==> config.mk <==
export PLATFORM = asap7
export DESIGN_NAME = mac_frame_accumulator
export DESIGN_NICKNAME = d
export VERILOG_FILES = /design/src/rtl/mac_frame_accumulator.sv
export SDC_FILE = /design/constraint.sdc
export NUM_CORES = 1
export LEC_CHECK = 0
export BUFFER_PORTS_ARGS = -buffer_cell BUFx3_ASAP7_75t_R
export CORE_MARGIN = 1.5
export CORE_UTILIZATION = 39
export CORNER = WC
export CTS_CLUSTER_DIAMETER = 5
export DETAILED_ROUTE_END_ITERATION = 6
export PLACE_DENSITY_LB_ADDON = 0.08
export SYNTH_ARGS = -nofsm -noshare
export SYNTH_HDL_FRONTEND = slang
export SYNTH_SLANG_ARGS = --single-unit
==> constraint.sdc <==
# times in ps, capacitances in fF
create_clock -name clk -period 1390 [get_ports clk]
set_input_delay 347.5 -clock clk [delete_from_list [all_inputs] [get_ports clk]]
set_output_delay 347.5 -clock clk [all_outputs]
set_load 1 [all_outputs]
==> src/rtl/mac_frame_accumulator.sv <==
// mac_frame_accumulator
//
// Sums ACC_LEN consecutive accepted samples of the upstream MAC result stream
// into one frame total of OUT_W = 2*bus_width+GUARD bits. The total is handed
// to the consumer on a valid/ready handshake together with a sticky
// per-frame overflow flag. While a total is waiting, in_ready_o is low, so the
// upstream sample source is back-pressured.
//
// Build option:
//   MAC_FRAME_ACC_SATURATE_EN  defined   -> accumulator clamps to 2^OUT_W-1 on overflow
//                              undefined -> accumulator wraps modulo 2^OUT_W
//   overflow_o behaves the same in both builds.
//
// Ports:
//   clk          system clock, all state updates on posedge
//   rst_n        asynchronous active-low reset
//   clear_i      synchronous frame abort (highest priority after reset)
//   in_valid_i   data_in_i carries a sample this cycle
//   data_in_i    unsigned MAC result, 2*bus_width bits
//   in_ready_o   block accepts a sample this cycle (registered)
//   sum_out_o    unsigned frame total, OUT_W bits (registered)
//   sum_valid_o  sum_out_o / overflow_o valid
//   sum_ready_i  consumer takes the frame total
//   overflow_o   frame exceeded 2^OUT_W-1 at least once
//
// States:
//   state   | meaning
//   S_IDLE  | no samples in the current frame, acc and cnt are zero
//   S_ACCUM | 1..ACC_LEN-1 samples summed into acc
//   S_DONE  | frame total presented, waiting for sum_ready_i
//
// GUARD must be at least 1.

module mac_frame_accumulator #(
  parameter int bus_width = 8,
  parameter int ACC_LEN   = 4,
  parameter int GUARD     = 2
) (
  input  logic                         clk,
  input  logic                         rst_n,
  input  logic                         clear_i,
  input  logic                         in_valid_i,
  input  logic [2*bus_width-1:0]       data_in_i,
  output logic                         in_ready_o,
  output logic [2*bus_width+GUARD-1:0] sum_out_o,
  output logic                         sum_valid_o,
  input  logic                         sum_ready_i,
  output logic                         overflow_o
);

  localparam int IN_W  = 2 * bus_width;
  localparam int OUT_W = IN_W + GUARD;
  localparam int CNT_W = $clog2(ACC_LEN + 1);

  localparam logic [CNT_W-1:0] LAST_CNT = CNT_W'(ACC_LEN - 1);

  localparam logic [1:0] S_IDLE  = 2'd0;
  localparam logic [1:0] S_ACCUM = 2'd1;
  localparam logic [1:0] S_DONE  = 2'd2;

  logic [1:0]       state_q, state_d;
  logic [OUT_W-1:0] acc_q, acc_d;
  logic [OUT_W-1:0] sum_q, sum_d;
  logic [CNT_W-1:0] cnt_q, cnt_d;
  logic             ovf_q, ovf_d;
  logic             valid_q, valid_d;
  logic             ready_q, ready_d;

  logic [OUT_W:0]   add_full;
  logic [OUT_W-1:0] add_res;
  logic             carry;
  logic             accept;

  // One extra bit on the adder so the carry out of the OUT_W-bit total is visible.
  assign add_full = {1'b0, acc_q} + {{(GUARD + 1){1'b0}}, data_in_i};
  assign carry    = add_full[OUT_W];
  assign accept   = in_valid_i & ready_q;

`ifdef MAC_FRAME_ACC_SATURATE_EN
  // Once clamped, any further nonzero sample carries again, so acc stays at max.
  assign add_res = carry ? {OUT_W{1'b1}} : add_full[OUT_W-1:0];
`else
  assign add_res = add_full[OUT_W-1:0];
`endif

  always_comb begin
    state_d = state_q;
    acc_d   = acc_q;
    sum_d   = sum_q;
    cnt_d   = cnt_q;
    ovf_d   = ovf_q;
    valid_d = valid_q;

    if (clear_i) begin
      // Abort wins over everything, including a same-cycle handshake.
      state_d = S_IDLE;
      acc_d   = '0;
      cnt_d   = '0;
      ovf_d   = 1'b0;
      valid_d = 1'b0;
    end else begin
      case (state_q)
        S_IDLE: begin
          if (accept) begin
            acc_d   = {{GUARD{1'b0}}, data_in_i};
            cnt_d   = CNT_W'(1);
            state_d = S_ACCUM;
          end
        end
        S_ACCUM: begin
          if (accept) begin
            acc_d = add_res;
            cnt_d = cnt_q + CNT_W'(1);
            ovf_d = ovf_q | carry;
            if (cnt_q == LAST_CNT) begin
              // Total is captured from the adder so it is visible in the
              // same period that the last sample is accepted.
              sum_d   = add_res;
              valid_d = 1'b1;
              state_d = S_DONE;
            end
          end
        end
        S_DONE: begin
          if (sum_ready_i) begin
            acc_d   = '0;
            cnt_d   = '0;
            ovf_d   = 1'b0;
            valid_d = 1'b0;
            state_d = S_IDLE;
          end
        end
        default: begin
          acc_d   = '0;
          cnt_d   = '0;
          ovf_d   = 1'b0;
          valid_d = 1'b0;
          state_d = S_IDLE;
        end
      endcase
    end

    // Registered ready: low exactly while a total is being presented.
    ready_d = (state_d != S_DONE);
  end

  always_ff @(posedge clk or negedge rst_n) begin
    if (!rst_n) begin
      state_q <= S_IDLE;
      acc_q   <= '0;
      sum_q   <= '0;
      cnt_q   <= '0;
      ovf_q   <= 1'b0;
      valid_q <= 1'b0;
      ready_q <= 1'b0;
    end else begin
      state_q <= state_d;
      acc_q   <= acc_d;
      sum_q   <= sum_d;
      cnt_q   <= cnt_d;
      ovf_q   <= ovf_d;
      valid_q <= valid_d;
      ready_q <= ready_d;
    end
  end

  assign in_ready_o  = ready_q;
  assign sum_out_o   = sum_q;
  assign sum_valid_o = valid_q;
  assign overflow_o  = ovf_q;

endmodule

==> summary.txt <==
Yosys
  – Synthesis warning total: 1
  – Post-synth ARST share: 1.000
  – Syn Area/Cell: 0.1328 sq um
  – Yosys top cell by area: DFFASRHQNx1
  – Post-synth top cells: 51 x INVx1, 44 x DFFASRHQNx1, 39 x AO21x1
  – Largest cells by area after synthesis: DFFASRHQNx1 34%, XNOR2x2 7.9%, AO21x1 7.0%
  – Post-synthesis cell count: 368
  – Compound-gate portion of the synthesized area: 0.2660
  – Synth Register Bits: 44
  – Post-synthesis adder-cell area fraction: 0.01760
  – Simple-gate share of the synthesized area: 0.1855
  – Mapped Area: 48.89 sq um
  – Seq/Total Area, Yosys: 0.3412
  – Number of library cell types mapped by synthesis: 36
  – Xor/xnor share of the synthesized area: 0.1193
  – Top-count cell post-synth: INVx1
  – Primary FF master, synth: DFFASRHQNx1
  – Area share of the largest cell type after synthesis: 0.3412
  – Largest family of logic cells by synthesized area: compound AO/OA/AOI/OAI gates

Final layout
  – Layout filler cell count: 691
  – Ant diodes: 0
  – Reg area: 16.68 sq um
  – Nets: 468
  – Multi-input logic area: 28.77 sq um
  – Post-layout util: 0.4596
  – P&R area growth vs syn: 16.34%
  – Share of cells above drive strength 1: 0.3714

Routing
  – Remaining DRCs: 0
  – Vias per cell: 6.926
  – Via count: 3664
  – Detailed Route WL: 1132 um
  – Antenna Nets Post-Route: 0
  – First drt pass iteration count: 3
  – DR WL/cell: 2.140 um
  – Iteration-0 DRC Markers: 112

Worst setup path
  – Setup crit end kind: flip-flop
  – Crit path max fanout: 5
  – Critical path class: input pin to flip-flop
  – Worst path arrival time: 828 ps
  – Max incr delay on CP: 66 ps
  – Worst setup startpoint: data_in_i[0]
  – Req. time, crit path: 1448 ps
  – Worst path slowest cell: AO32x1
  – Crit path cell chain: BUFx3 -> AND2x2 -> FAx1 -> INVx1 -> MAJx2 -> MAJx2 -> AO21x1 -> AO21x1 -> AO32x1 -> XOR2x2 -> AO21x1
  – Worst reg2reg startpoint: state_q[0]
  – Crit-path most repeated cell: AO21x1
  – Crit path launch type: input pin

Placed design
  – Gp weighted congestion: 0.5342
  – Hpwl dp: 803.1 um
  – PortBufs: 41

Clock tree
  – Worst-path clk slew: 41 ps
  – Root buf cell: BUFx4
  – CTS H-tree depth: 2
  – CTS Sinks: 44
  – Cts bufs inserted: 5
  – Post-CTS Resized: 0
  – Clk Latency, worst-skew pair: 86 ps
  – Post-CTS setup buffers: 0
  – Clock Path Buffers: 2
  – CTS tree: done
  – Hold_buf cts: 0

Timing
  – Worst slew margin: 0.3217
  – Final-report max-slew violation count: 0
  – Setup Skew: 5.509 ps
  – Endpoints failing hold: 0
  – FMAX: 1.298 GHz
  – Fin crit share: 0.5541
  – Slew @ Worst Pin: 217.1 ps
  – Setup TNS: 0 ps
  – Unrepaired setup endpoints after global routing: false
  – Finish-stage setup viols: 0
  – Post-layout min period: 770.2 ps

Floorplanning
  – Die Area: 201.5 sq um
  – Num ports: 42
  – Initial Util: 0.3951
  – Die width: 14.20 um
  – Core Rows: 41
  – Die Y: 14.20 um
  – Core ar.: 123.7 sq um

Global route
  – Gr usage total: 0.07167
  – First-pass GRT wire length: 1772 um
  – Vias in the first global route: 3426
  – Largest net degree at the start of global routing: 45
  – Remaining global-route overflow: 0

Job
  – Max Cap Violations: 0

Status
  – Status: completed

Worst hold path
  – Hold path startpoint: cnt_q[2]
  – Worst min path class: flip-flop to flip-flop

Power
  – Max rail drop VDD: 783.7 uV
  – Lkg Pwr: 610.5 nW
  – P per Cell Area: 1393 nW/um^2
==> logic make-up after synthesis <==
group / Yosys count
xor gates and xnor gates: 36
AOI/OAI and AO/OA: 114
adders and majority gates: 6
other: 1
and+or+nand+nor: 100
DFF: 44
buffers and inverters: 67
==> metal layers <==
| layer | global-route usage | wire [um] |
|---|---|---|
| M7 | 0 | 0 |
| M6 | 0 | 0 |
| M3 | 0.1429 | 550 |
| M4 | 0.01895 | 72 |
| M5 | 0.02397 | 35 |
| M2 | 0.1644 | 474 |
==> final timing paths <==
path | slack [ps] | to | cells after the start
worst max-delay path | 620 | sum_out_o[14] | 11
worst min-delay path | 84 | cnt_q[2] | 1
worst max register to register | 757 | acc_q[17] | 6
worst min register to register | 84 | cnt_q[2] | 1
max in group asynchronous | 1044 | sum_out_o[3] | 1
min in group asynchronous | 293 | acc_q[13] | 1
==> cell type report <==
cell class / instances / share of cell area
multi-input cells: 256 / 0.5058
flip-flops and latches: 44 / 0.2933
repair buffers: 43 / 0.06562
well taps: 82 / 0.04204
inverters: 52 / 0.04025
tie cells: 44 / 0.03384
clock buffers: 8 / 0.01923
==> power by group <==
group,total [mW],leakage [nW],switching [mW],internal (mW)
Clock,0.0219,20.0,0.0102,0.0117
Combinational,0.0335,503,0.0155,0.0175
Sequential,0.0238,87.0,0.00166,0.0221
Total,0.0792,610,0.0273,0.0513
==> critical path: cells and delay by family <==
family | cells | cell delay (ps)
simple gates | 1 | 35
buf+inv | 2 | 54
xor+xnor | 1 | 58
fa+ha+maj | 3 | 147
compound gates | 4 | 185
==> flip-flops by register name (all words and copies together), names as in the netlist <==
register / flops
sum_valid_o: 1
cnt_q: 3
sum_out_o: 18
state_q: 2
overflow_o: 1
acc_q: 18
in_ready_o: 1
==> per-stage QoR <==
| stage | setup slack, ps | hold WS [ps] | power, mW | std cells | cell area (sq um) |
|---|---|---|---|---|---|
| 2_1_floorplan | 583.8 | 78.46 | 0.05147 | 411 | 50.77 |
| 5_1_grt | 610.0 | 86.44 | 0.08272 | 529 | 56.88 |
| 6_report | 619.8 | 83.86 | 0.07923 | 529 | 56.88 |
| 3_3_place_gp | 532.4 | 81.32 | 0.05783 | 521 | 55.78 |
| 4_1_cts | 618.6 | 82.84 | 0.07991 | 529 | 56.88 |
| 3_5_place_dp | 523.6 | 83.32 | 0.05789 | 521 | 55.78 |
==> cell usage in the layout, fill, tap and decap left out, types with 9 or more instances in the layout <==
cell,n
TIEHIx1,44
OA21x2,14
AND2x2,33
NAND2x1,12
BUFx3,41
AND3x1,17
XNOR2x2,24
NOR2x1,11
AO21x1,39
INVx1,51
OA211x2,15
AO221x1,9
AO22x1,11
DFFASRHQNx1,44
No activity file was read; power rests on OpenSTA's default activity.
